`src/rtl/lsu_pkg.sv`:
```
// lsu_pkg
// Shared definitions for the load/store initiator: RISC-V funct3 codes,
// RAM access-type encodings, the controller state enum, and helpers that
// classify a request as illegal or word-crossing.
package lsu_pkg;

    // Load/store funct3 codes (stores reuse the low three encodings)
    localparam logic [2:0] F3_B  = 3'b000;
    localparam logic [2:0] F3_H  = 3'b001;
    localparam logic [2:0] F3_W  = 3'b010;
    localparam logic [2:0] F3_BU = 3'b100;
    localparam logic [2:0] F3_HU = 3'b101;

    // RAM rwtyp encodings
    localparam logic [2:0] RW_BYTE = 3'b000;
    localparam logic [2:0] RW_HALF = 3'b001;
    localparam logic [2:0] RW_WORD = 3'b010;

    typedef enum logic [2:0] {
        IDLE,
        ACC,
        CAP,
        LD0,
        LD1,
        LDC,
        STB,
        RESP
    } lsu_state_t;

    // Stores only exist as SB/SH/SW; loads 011/110/111 are unused encodings
    function automatic logic isIllegal(input logic we, input logic [2:0] f3);
        if (we) begin
            return !((f3 == F3_B) || (f3 == F3_H) || (f3 == F3_W));
        end
        return (f3 == 3'b011) || (f3 == 3'b110) || (f3 == 3'b111);
    endfunction

    // An access crosses a word when its last byte lands in the next word
    function automatic logic isCross(input logic [2:0] f3, input logic [1:0] off);
        return ((f3[1:0] == 2'b01) && (off == 2'b11)) ||
               ((f3[1:0] == 2'b10) && (off != 2'b00));
    endfunction

endpackage

```
`src/rtl/lsu_load_align.sv`:
```
// lsu_load_align
// Combinational load-result formatter. Shifts a two-word window right by
// the byte offset, then truncates and sign/zero-extends per funct3.
// Ports:
//   words_i  [63:0] : {upper word, lower word} read window
//   off_i    [1:0]  : byte offset of the access inside the lower word
//   funct3_i [2:0]  : load type
//   result_o [31:0] : extended load result
module lsu_load_align
    import lsu_pkg::*;
(
    input  logic [63:0] words_i,
    input  logic [1:0]  off_i,
    input  logic [2:0]  funct3_i,
    output logic [31:0] result_o
);

    logic [31:0] shifted;

    always_comb begin
        shifted  = 32'(words_i >> {off_i, 3'b000});
        result_o = shifted;
        case (funct3_i)
            F3_B:    result_o = {{24{shifted[7]}}, shifted[7:0]};
            F3_H:    result_o = {{16{shifted[15]}}, shifted[15:0]};
            F3_BU:   result_o = {24'd0, shifted[7:0]};
            F3_HU:   result_o = {16'd0, shifted[15:0]};
            default: result_o = shifted;
        endcase
    end

endmodule

```
`src/rtl/lsu_mem_master.sv`:
```
// lsu_mem_master
// Load/store initiator between the core memory stage and a byte-enabled
// data RAM. Handles one request at a time; word-crossing loads are done as
// two word reads, word-crossing stores as a sequence of byte writes.
// Ports:
//   clk, rstn                     : clock, async active-low reset
//   req_valid_i / req_ready_o     : request handshake (ready only in IDLE)
//   req_we_i, req_funct3_i        : store flag and RISC-V access type
//   req_addr_i, req_wdata_i       : byte address, right-aligned store data
//   rsp_valid_o, rsp_rdata_o      : one-cycle completion pulse and load data
//   rsp_err_o                     : illegal funct3 or rejected crossing access
//   mem_rwtyp_o, mem_addr_o       : RAM access type and byte address
//   mem_data_o, mem_wren_o        : RAM write data and write enable
//   mem_rden_o, mem_q_i           : RAM read enable and next-cycle read data
module lsu_mem_master
    import lsu_pkg::*;
#(
    parameter int ADDR_WIDTH  = 32,
    parameter bit MISALIGN_EN = 1'b1
) (
    input  logic                  clk,
    input  logic                  rstn,
    input  logic                  req_valid_i,
    output logic                  req_ready_o,
    input  logic                  req_we_i,
    input  logic [2:0]            req_funct3_i,
    input  logic [ADDR_WIDTH-1:0] req_addr_i,
    input  logic [31:0]           req_wdata_i,
    output logic                  rsp_valid_o,
    output logic [31:0]           rsp_rdata_o,
    output logic                  rsp_err_o,
    output logic [2:0]            mem_rwtyp_o,
    output logic [ADDR_WIDTH-1:0] mem_addr_o,
    output logic [31:0]           mem_data_o,
    output logic                  mem_wren_o,
    output logic                  mem_rden_o,
    input  logic [31:0]           mem_q_i
);

    lsu_state_t state_q, state_d;
    logic [ADDR_WIDTH-1:0] addr_q, addr_d;
    logic [31:0] wdata_q, wdata_d;
    logic [2:0]  funct3_q, funct3_d;
    logic        we_q, we_d;
    logic [1:0]  cnt_q, cnt_d;
    logic [31:0] word0_q, word0_d;

    logic                  reqReady_q, reqReady_d;
    logic                  rspValid_q, rspValid_d;
    logic [31:0]           rspRdata_q, rspRdata_d;
    logic                  rspErr_q, rspErr_d;
    logic [2:0]            memRwtyp_q, memRwtyp_d;
    logic [ADDR_WIDTH-1:0] memAddr_q, memAddr_d;
    logic [31:0]           memData_q, memData_d;
    logic                  memWren_q, memWren_d;
    logic                  memRden_q, memRden_d;

    logic [63:0] alignWords;
    logic [1:0]  alignOff;
    logic [31:0] alignResult;
    logic [1:0]  lastIdx;
    logic [7:0]  stbByte;
    logic [ADDR_WIDTH-1:0] wordBase;

    // Single formatter shared by the aligned capture and the crossing combine
    lsu_load_align u_align (
        .words_i  (alignWords),
        .off_i    (alignOff),
        .funct3_i (funct3_q),
        .result_o (alignResult)
    );

    // Next-state logic. The RAM already lane-shifts aligned reads, so CAP
    // feeds the formatter with offset 0; LDC feeds both captured words.
    always_comb begin
        state_d    = state_q;
        addr_d     = addr_q;
        wdata_d    = wdata_q;
        funct3_d   = funct3_q;
        we_d       = we_q;
        cnt_d      = cnt_q;
        word0_d    = word0_q;
        rspErr_d   = 1'b0;
        rspRdata_d = 32'd0;
        alignWords = {32'd0, mem_q_i};
        alignOff   = 2'b00;
        lastIdx    = (funct3_q[1:0] == 2'b01) ? 2'd1 : 2'd3;
        case (state_q)
            IDLE: begin
                if (req_valid_i && reqReady_q) begin
                    addr_d   = req_addr_i;
                    wdata_d  = req_wdata_i;
                    funct3_d = req_funct3_i;
                    we_d     = req_we_i;
                    cnt_d    = 2'd0;
                    if (isIllegal(req_we_i, req_funct3_i) ||
                        (isCross(req_funct3_i, req_addr_i[1:0]) && !MISALIGN_EN)) begin
                        state_d  = RESP;
                        rspErr_d = 1'b1;
                    end else if (isCross(req_funct3_i, req_addr_i[1:0])) begin
                        state_d = req_we_i ? STB : LD0;
                    end else begin
                        state_d = ACC;
                    end
                end
            end
            ACC: state_d = we_q ? RESP : CAP;
            CAP: begin
                rspRdata_d = alignResult;
                state_d    = RESP;
            end
            LD0: state_d = LD1;
            LD1: begin
                word0_d = mem_q_i;
                state_d = LDC;
            end
            LDC: begin
                alignWords = {mem_q_i, word0_q};
                alignOff   = addr_q[1:0];
                rspRdata_d = alignResult;
                state_d    = RESP;
            end
            STB: begin
                if (cnt_q == lastIdx) begin
                    state_d = RESP;
                end else begin
                    cnt_d = cnt_q + 2'd1;
                end
            end
            RESP: state_d = IDLE;
            default: state_d = IDLE;
        endcase
    end

    // Output registers are loaded with the values for the state being
    // entered, so every output is a flop yet lines up with its state.
    always_comb begin
        memRwtyp_d = memRwtyp_q;
        memAddr_d  = memAddr_q;
        memData_d  = memData_q;
        memWren_d  = 1'b0;
        memRden_d  = 1'b0;
        wordBase   = {addr_d[ADDR_WIDTH-1:2], 2'b00};
        stbByte    = 8'(wdata_d >> {cnt_d, 3'b000});
        case (state_d)
            ACC: begin
                memRwtyp_d = funct3_d;
                memAddr_d  = addr_d;
                memData_d  = wdata_d;
                memWren_d  = we_d;
                memRden_d  = !we_d;
            end
            LD0: begin
                memRwtyp_d = RW_WORD;
                memAddr_d  = wordBase;
                memRden_d  = 1'b1;
            end
            LD1: begin
                memRwtyp_d = RW_WORD;
                memAddr_d  = wordBase + ADDR_WIDTH'(4);
                memRden_d  = 1'b1;
            end
            STB: begin
                memRwtyp_d = RW_BYTE;
                memAddr_d  = addr_d + ADDR_WIDTH'(cnt_d);
                memData_d  = {24'd0, stbByte};
                memWren_d  = 1'b1;
            end
            default: ;
        endcase
        rspValid_d = (state_d == RESP);
        reqReady_d = (state_d == IDLE);
    end

    // State, request latches and output flops; reset drops any operation
    always_ff @(posedge clk or negedge rstn) begin
        if (!rstn) begin
            state_q    <= IDLE;
            addr_q     <= '0;
            wdata_q    <= '0;
            funct3_q   <= '0;
            we_q       <= 1'b0;
            cnt_q      <= '0;
            word0_q    <= '0;
            reqReady_q <= 1'b0;
            rspValid_q <= 1'b0;
            rspRdata_q <= '0;
            rspErr_q   <= 1'b0;
            memRwtyp_q <= '0;
            memAddr_q  <= '0;
            memData_q  <= '0;
            memWren_q  <= 1'b0;
            memRden_q  <= 1'b0;
        end else begin
            state_q    <= state_d;
            addr_q     <= addr_d;
            wdata_q    <= wdata_d;
            funct3_q   <= funct3_d;
            we_q       <= we_d;
            cnt_q      <= cnt_d;
            word0_q    <= word0_d;
            reqReady_q <= reqReady_d;
            rspValid_q <= rspValid_d;
            rspRdata_q <= rspRdata_d;
            rspErr_q   <= rspErr_d;
            memRwtyp_q <= memRwtyp_d;
            memAddr_q  <= memAddr_d;
            memData_q  <= memData_d;
            memWren_q  <= memWren_d;
            memRden_q  <= memRden_d;
        end
    end

    assign req_ready_o = reqReady_q;
    assign rsp_valid_o = rspValid_q;
    assign rsp_rdata_o = rspRdata_q;
    assign rsp_err_o   = rspErr_q;
    assign mem_rwtyp_o = memRwtyp_q;
    assign mem_addr_o  = memAddr_q;
    assign mem_data_o  = memData_q;
    assign mem_wren_o  = memWren_q;
    assign mem_rden_o  = memRden_q;

endmodule

```
`config.mk`:
```
export PLATFORM = asap7
export DESIGN_NAME = lsu_mem_master
export DESIGN_NICKNAME = d
export VERILOG_FILES = /design/src/rtl/lsu_pkg.sv /design/src/rtl/lsu_load_align.sv /design/src/rtl/lsu_mem_master.sv
export SDC_FILE = /design/constraint.sdc
export NUM_CORES = 1
export LEC_CHECK = 0
export BUFFER_PORTS_ARGS = -buffer_cell BUFx4_ASAP7_75t_R
export CORE_MARGIN = 0.5
export CORE_UTILIZATION = 50
export CORNER = WC
export DETAILED_ROUTE_END_ITERATION = 10
export PLACE_DENSITY_LB_ADDON = 0.1
export SYNTH_ARGS = -nofsm -noshare
export SYNTH_HDL_FRONTEND = slang
export SYNTH_SLANG_ARGS = --single-unit
```
`constraint.sdc`:
```
# times in ps, capacitances in fF
create_clock -name clk -period 990 [get_ports clk]
set_input_delay 148.5 -clock clk [delete_from_list [all_inputs] [get_ports clk]]
set_output_delay 148.5 -clock clk [all_outputs]
set_load 5 [all_outputs]
```
==> metrics.md, run 1 <==
| Metric | Value |
|---|---|
| Status | `completed` |
| Die Y | `19.75 µm` |
| Fraction of layout cells with a size suffix above 1 | `about a third` |
| Reg2reg setup slack | `81 ps` |
| Leak Pwr | `approximately 2100 nW` |
| Bufs and invs on worst path | `2` |
| Final hold viol count | `0` |
| Crit path max fanout | `13` |
| CTS tree | `done` |
| CP Launch Point | `state_q[1]$_DFF_PN0_` |
| Max frequency | `roughly 1100 MHz` |
| Commonest cells after routing, fill and taps aside | `209 x DFFASRHQNx1, 209 x TIEHIx1, 208 x BUFx4, 172 x INVx1, 121 x AO21x1` |
| First-pass GRT wire length | `between 6 and 7 mm` |
| Worst Skew | `12.19 ps` |
| Hold Path Class | `in -> async` |
| Most used DFF post-synth | `DFFASRHQNx1` |
| Period utilisation layout | `91.83%` |
| Cell family with most CP delay | `simple AND/OR/NAND/NOR gates` |
| Synth Instances | `1305` |
| Critical path required time | `approximately 1100 ps` |
| PostCTS Resize Cnt | `0` |
| Post-CTS setup repair buffer count | `0` |
| Final Power | `between 1 and 1.5 mW` |
| Arr. time, crit path | `1023 ps` |
| Clock power frac | `around 13%` |
| CP max-delay cell | `DFFASRHQNx1` |
| Routed wl M3 | `roughly 1.9 mm` |
| VDD IR-drop max | `between 1.5 and 2 mV` |
| Comb power frac | `59.3%` |
| Switching Share | `40.70%` |
| Chip width | `slightly below 20 µm` |
| Row Count | `just under 70` |
| Final core occ | `about three fifths` |
| DRT iter0 DRCs | `428` |
| Crit path capture | `mem_addr_o[27]$_DFFE_PN0P_` |
| Area Overhead vs Synth | `17.89%` |
| Hold_ws | `about 0.15 ps` |
| Reg clk slew, reported paths | `around 23 ps` |
| Synth unique cells | `44` |
| CTS Buf Count | `27` |
| Gr usage total | `12.53%` |
| Max stage delay on crit path | `149 ps` |
| R2R Path Start | `state_q[1]$_DFF_PN0_` |
| Avg Cell Area, Syn | `0.1346 µm²` |
| Crit end category | `register` |
| Internal power | `~0.79 mW` |
| Placed Instances | `1730` |
| N_diodes | `0` |
| Worst-margin pin slew | `between 200 and 300 ps` |
| Final setup fails | `0` |
| Finished Layout Cells | `roughly 1800` |
| Post-placement cell area | `between 200 and 250 µm²` |
| Final-report max-slew violation count | `0` |
| Fraction of registers with async set/reset | `100.0%` |
| Final instance area | `207.2 µm²` |
| Post-Synthesis Cell Area | `around 180 µm²` |
| Final #Nets | `1725` |
| Crit Path Category | `reg -> reg` |
| Critical Path, Cell by Cell | `OR4x1 -> NOR3x1 -> AO21x1 -> NOR2x1 -> INVx1 -> FAx1 -> INVx1 -> OAI21x1 -> AND4x1 -> AND4x1 -> AND3x1 -> OA31x2` |
| Slew headroom | `between 10% and 20%` |
| Root Driver | `BUFx4` |
| RSZ-0062 raised after global routing | `false` |
| Post-route DRC | `0` |
| Pwr dens | `between 6000 and 7000 mW/mm²` |
| Vias in the first global route | `between 10000 and 15000` |
| H-tree level count | `1` |
| Core ar. | `348.1 µm²` |
| Flops & latches, synth | `roughly 210` |
| Die Footprint | `389.9 µm²` |
| Startpoint types | `register` |
| Fill count | `around 1900` |
| Grt total ovfl | `0` |
| Largest net degree at the start of global routing | `80` |
| Initial Util | `around half` |
| Switch Pwr | `roughly 0.54 mW` |
| Total wire length | `slightly above 4 mm` |
| Setup ws final | `80.92 ps` |
| Worst-skew pair later-pin latency | `around 150 ps` |
| R2R cell count | `12` |
| M2 wire length | `between 1.5 and 2 mm` |
| GPL Wtd Cong | `0.5877` |
| Post-DP HPWL | `2.932 mm` |
| Antenna-violating nets left | `0` |
| Min Tclk post-route | `909.1 ps` |
| Max Cap Violations | `0` |
| Clock Tree Buf Depth | `3` |
| Post-route setup TNS | `0 ps` |
| Port bufs | `206` |
| Top sig layer | `M6` |
| Part of the power in registers | `around 28%` |
| Routed vias/inst | `approximately 7.3` |
| Hold Buf Count CTS | `0` |
| Crit. path cell count | `12` |
| Seq/Total Area, Yosys | `a little under half` |
| Dpl ws | `between 90 and 100 ps` |
| Clock sinks | `approximately 210` |
| DR WL/cell | `roughly 2.3 µm` |
| 1st-pass router iterations | `4` |
| Io pins | `207` |
| Synth Warn # | `1` |
| RR Endpoint | `mem_addr_o[27]$_DFFE_PN0P_` |
| M4 wire length | `between 500 and 600 µm` |
| Total vias in the final route | `roughly 13000` |
power groups by stage:
stage | registers [mW] | clock network (mW) | logic [mW]
global route | 0.377 | 0.178 | 0.825
global placement | 0.376 | 0 | 0.782
detailed placement | 0.377 | 0 | 0.786
finish | 0.373 | 0.170 | 0.792
CTS | 0.373 | 0.171 | 0.789
floorplan | 0.367 | 0 | 0.682
kinds of logic after synthesis:
logic type | Yosys count | synth area share [%]
other cells | 1 | 0.02489
xor+xnor | 18 | 1.651
buf+inv | 329 | 11.13
simple gates | 374 | 19.35
compound gates | 373 | 22.64
flops | 209 | 45.09
fa+ha+maj | 1 | 0.1162
sequential cells by signal, indices dropped and copies added (netlist names):
signal       cells
mem_rwtyp_o      3
mem_data_o      32
mem_wren_o       1
rsp_valid_o      1
wdata_q         32
mem_rden_o       1
we_q             1
rsp_err_o        1
cnt_q            2
addr_q          32
funct3_q         3
mem_addr_o      32
rsp_rdata_o     32
state_q          3
req_ready_o      1
word0_q         32
worst min path at each step:
stage | start | to | slack, ps | cells past startpoint
after floorplan | mem_addr_o[16]$_DFFE_PN0P_ | mem_addr_o[16]$_DFFE_PN0P_ | 79 | 1
after global placement | mem_addr_o[11]$_DFFE_PN0P_ | mem_addr_o[11]$_DFFE_PN0P_ | 83 | 1
after detailed placement | mem_addr_o[11]$_DFFE_PN0P_ | mem_addr_o[11]$_DFFE_PN0P_ | 84 | 1
after CTS | rstn | wdata_q[26]$_DFF_PN0_ | 9 | 1
after global routing | rstn | mem_data_o[23]$_DFFE_PN0P_ | 2 | 1
final | rstn | wdata_q[26]$_DFF_PN0_ | 0.2 | 1
routing by layer:
metal / up-vias / GRT usage, %
M7: - / 0
M3: 1064 / 23.40
M4: 160 / 4.054
M2: 7039 / 32.39
M5: 7 / 2.158
M1: 4743 / -
M6: 0 / 0
cell usage after synthesis (2+ instances only):
cell,number,area [µm²]
AND2x2,94,8.223
AND3x1,41,3.587
AND4x1,19,1.939
AND5x1,20,2.333
AO21x1,121,10.59
AO221x1,12,1.750
AO222x2,2,0.3499
AO32x1,29,3.383
AOI211x1,6,1.050
AOI21x1,15,1.750
AOI22x1,2,0.2916
BUFx2,133,9.696
BUFx3,12,1.050
BUFx4f,3,0.3499
BUFx6f,4,0.5832
DFFASRHQNx1,209,79.23
INVx1,173,7.567
INVx2,2,0.1166
NAND2x1,113,9.885
NOR2x1,38,3.324
NOR3x1,2,0.3208
OA211x2,63,7.348
OA21x2,96,9.798
OA22x2,3,0.4374
OAI21x1,19,2.216
OR2x2,9,0.7873
OR3x1,31,2.712
OR4x1,2,0.2041
OR5x1,2,0.2333
XNOR2x2,10,1.604
XOR2x2,7,1.123
layout make-up:
cell class | count | area [µm²] | area share [%]
clock inverters | 5 | 0.4082 | 0.1971
tie cells | 209 | 9.142 | 4.413
clock buffers | 42 | 6.474 | 3.125
multi-input cells | 766 | 76.89 | 37.12
flip-flops and latches | 209 | 79.23 | 38.25
inverters | 176 | 7.771 | 3.751
repair buffers | 232 | 23.21 | 11.20
well taps | 138 | 4.024 | 1.943
No activity file was read; power rests on OpenSTA's default activity.
==> run 2: changes to the inputs <==
Settings changed: PLACE_DENSITY from default to 0.78, PLACE_DENSITY_LB_ADDON 0.1 to default.
==> run 2 against run 1 <==
Compared with the run above: critical path type unchanged; largest power group unchanged; count of clock-buffer cells in the layout rose by 2; largest cell class unchanged; sequential cell count did not move; power fell by 0.57%.
==> metrics.md, run 2 (synthesized netlist as in run 1, its figures left out) <==
| Metric | Value |
|---|---|
| Worst-margin pin slew | `268.3 ps (+5.335 ps)` |
| Total wire length | `3.967 mm (-2.6%)` |
| Crit path capture | `mem_data_o[15]$_DFFE_PN0P_` |
| Period utilisation layout | `94.16% (+2.3 points)` |
| Routed vias/inst | `7.332 (+0.13%)` |
| Crit end category | `register` |
| Fraction of layout cells with a size suffix above 1 | `34.70% (-0.20 points)` |
| Part of the power in registers | `28.2% (+0.3 points)` |
| Max frequency | `1073 MHz (-2.5%)` |
| Reg2reg setup slack | `58 ps (-23 ps)` |
| Antenna-violating nets left | `0 (unchanged)` |
| Core ar. | `348.1 µm² (unchanged)` |
| R2R Path Start | `state_q[2]$_DFF_PN0_` |
| Port bufs | `206 (unchanged)` |
| Commonest cells after routing, fill and taps aside | `209 x DFFASRHQNx1, 209 x TIEHIx1, 208 x BUFx4, 172 x INVx1, 121 x AO21x1` |
| Hold_ws | `6.085 ps (+5.931 ps)` |
| Fill count | `1778 (-8.0%)` |
| PostCTS Resize Cnt | `0 (unchanged)` |
| Post-placement cell area | `200.0 µm² (-0.16%)` |
| Vias in the first global route | `11610 (+0.50%)` |
| Worst-skew pair later-pin latency | `145 ps (about the same)` |
| Crit Path Category | `reg -> reg` |
| Max Cap Violations | `0 (unchanged)` |
| CP Launch Point | `state_q[2]$_DFF_PN0_` |
| Total vias in the final route | `12990 (-0.15%)` |
| FF+latch area | `79.23 µm² (unchanged)` |
| Crit path max fanout | `32 (+19)` |
| Critical path required time | `1101 ps (-3 ps)` |
| Leak Pwr | `2086 nW (-0.35%)` |
| Final #Nets | `1721 (-0.23%)` |
| R2R cell count | `10 (-2)` |
| Area Overhead vs Synth | `17.68%` |
| Post-DP HPWL | `2.851 mm (-2.7%)` |
| CTS tree | `done` |
| Grt total ovfl | `0 (unchanged)` |
| Chip width | `19.75 µm (unchanged)` |
| Comb power frac | `59.1% (-0.2 points)` |
| VDD IR-drop max | `1.998 mV (+6.7%)` |
| Pwr dens | `6415 mW/mm² (-0.39%)` |
| DRT iter0 DRCs | `335 (-22%)` |
| Die Footprint | `389.9 µm² (unchanged)` |
| Hold Buf Count CTS | `0 (unchanged)` |
| Clock power frac | `12.7% (about the same)` |
| Status | `completed` |
| Initial Util | `50.48% (unchanged)` |
| Row Count | `69 (unchanged)` |
| N_diodes | `0 (unchanged)` |
| Reg clk slew, reported paths | `23 ps (about the same)` |
| Final-report max-slew violation count | `0 (unchanged)` |
| RR Endpoint | `mem_data_o[15]$_DFFE_PN0P_` |
| DR WL/cell | `2.239 µm (-2.4%)` |
| Clock Tree Buf Depth | `3 (unchanged)` |
| Gr usage total | `12.30% (-0.22 points)` |
| Arr. time, crit path | `1043 ps (+21 ps)` |
| Post-CTS setup repair buffer count | `0 (unchanged)` |
| Io pins | `207 (unchanged)` |
| Worst Skew | `10.58 ps (-1.605 ps)` |
| Die Y | `19.75 µm (unchanged)` |
| Final hold viol count | `0 (unchanged)` |
| CTS Buf Count | `27 (unchanged)` |
| Min Tclk post-route | `932.2 ps (+23.15 ps)` |
| Switch Pwr | `0.5359 mW (-1.3%)` |
| Hold Path Class | `in -> async` |
| RSZ-0062 raised after global routing | `false` |
| Root Driver | `BUFx4` |
| First-pass GRT wire length | `6.165 mm (-1.5%)` |
| Startpoint types | `register` |
| GPL Wtd Cong | `0.5779 (-1.7%)` |
| Post-route DRC | `0 (unchanged)` |
| Area of the multi-input gates | `76.89 µm² (unchanged)` |
| H-tree level count | `1 (unchanged)` |
| Clock sinks | `209 (unchanged)` |
| Final instance area | `206.8 µm² (-0.18%)` |
| Slew headroom | `16.17% (-1.7 points)` |
| 1st-pass router iterations | `4 (unchanged)` |
| Post-route setup TNS | `0 ps (unchanged)` |
| Final setup fails | `0 (unchanged)` |
| Switching Share | `40.40% (-0.30 points)` |
| Largest net degree at the start of global routing | `79 (-1.3%)` |
| Internal power | `0.7885 mW (about the same)` |
run 2: changes by cell type in the layout (fill, tap and decap cells not counted):
cell / change
BUFx8: +2
BUFx10: -1
BUFx2: -1
BUFx3: -2
INVx3: -2
INVx6: -1
run 2: per-layer routing:
| layer | wire length (µm) | track usage (%) |
|---|---|---|
| M3 | 1931 | 24.57 |
| M5 | 116 | 2.158 |
| M6 | 0 | 0 |
| M2 | 1330 | 29.96 |
| M4 | 588 | 3.802 |
| M7 | 0 | 0 |
run 2: cell type report:
class                      count  area share (%)
clock inverter                 2         0.07051
tie                          209           4.421
timing repair buffer         228           11.07
inverter                     176           3.758
clock buffer                  44           3.236
multi-input combinational    766           37.19
tap                          138           1.946
sequential                   209           38.31
run 2: worst min path at each step:
stage                                           from                    endpoint  slack [ps]  cells after the start
after floorplan           mem_addr_o[16]$_DFFE_PN0P_  mem_addr_o[16]$_DFFE_PN0P_          79                      1
after global placement    mem_addr_o[16]$_DFFE_PN0P_  mem_addr_o[16]$_DFFE_PN0P_          82                      1
after detailed placement  mem_addr_o[16]$_DFFE_PN0P_  mem_addr_o[16]$_DFFE_PN0P_          83                      1
after CTS                                       rstn        addr_q[31]$_DFF_PN0_          15                      1
after global routing                            rstn        addr_q[31]$_DFF_PN0_           5                      1
final                                           rstn        addr_q[31]$_DFF_PN0_           6                      1
run 2: power groups by stage:
stage / clock network [mW] / registers [mW] / logic, mW
after global routing: 0.177 / 0.379 / 0.817
after detailed placement: 0 / 0.378 / 0.777
after global placement: 0 / 0.377 / 0.769
after floorplan: 0 / 0.367 / 0.682
final: 0.169 / 0.374 / 0.783
after CTS: 0.169 / 0.374 / 0.779
run 2: stage by stage:
step                      power (mW)  util, %  instances  setup slack, ps
after global placement         1.146    57.44       1726            90.66
after detailed placement       1.155    57.44       1726            72.75
after global routing           1.373    59.41       1772            30.20
final                          1.326    59.41       1772            57.78
after CTS                      1.322    59.41       1772            70.73
after floorplan                1.049        -       1513            97.38
run 2: worst max-delay path: stages (launching register included):
cell	delay [ps]
DFFASRHQNx1	120
BUFx2	95
AND4x1	75
BUFx2	88
OAI21x1	47
NAND2x2	50
OR2x2	100
NOR2x1	118
NOR2x1	29
BUFx2	95
AO32x1	70
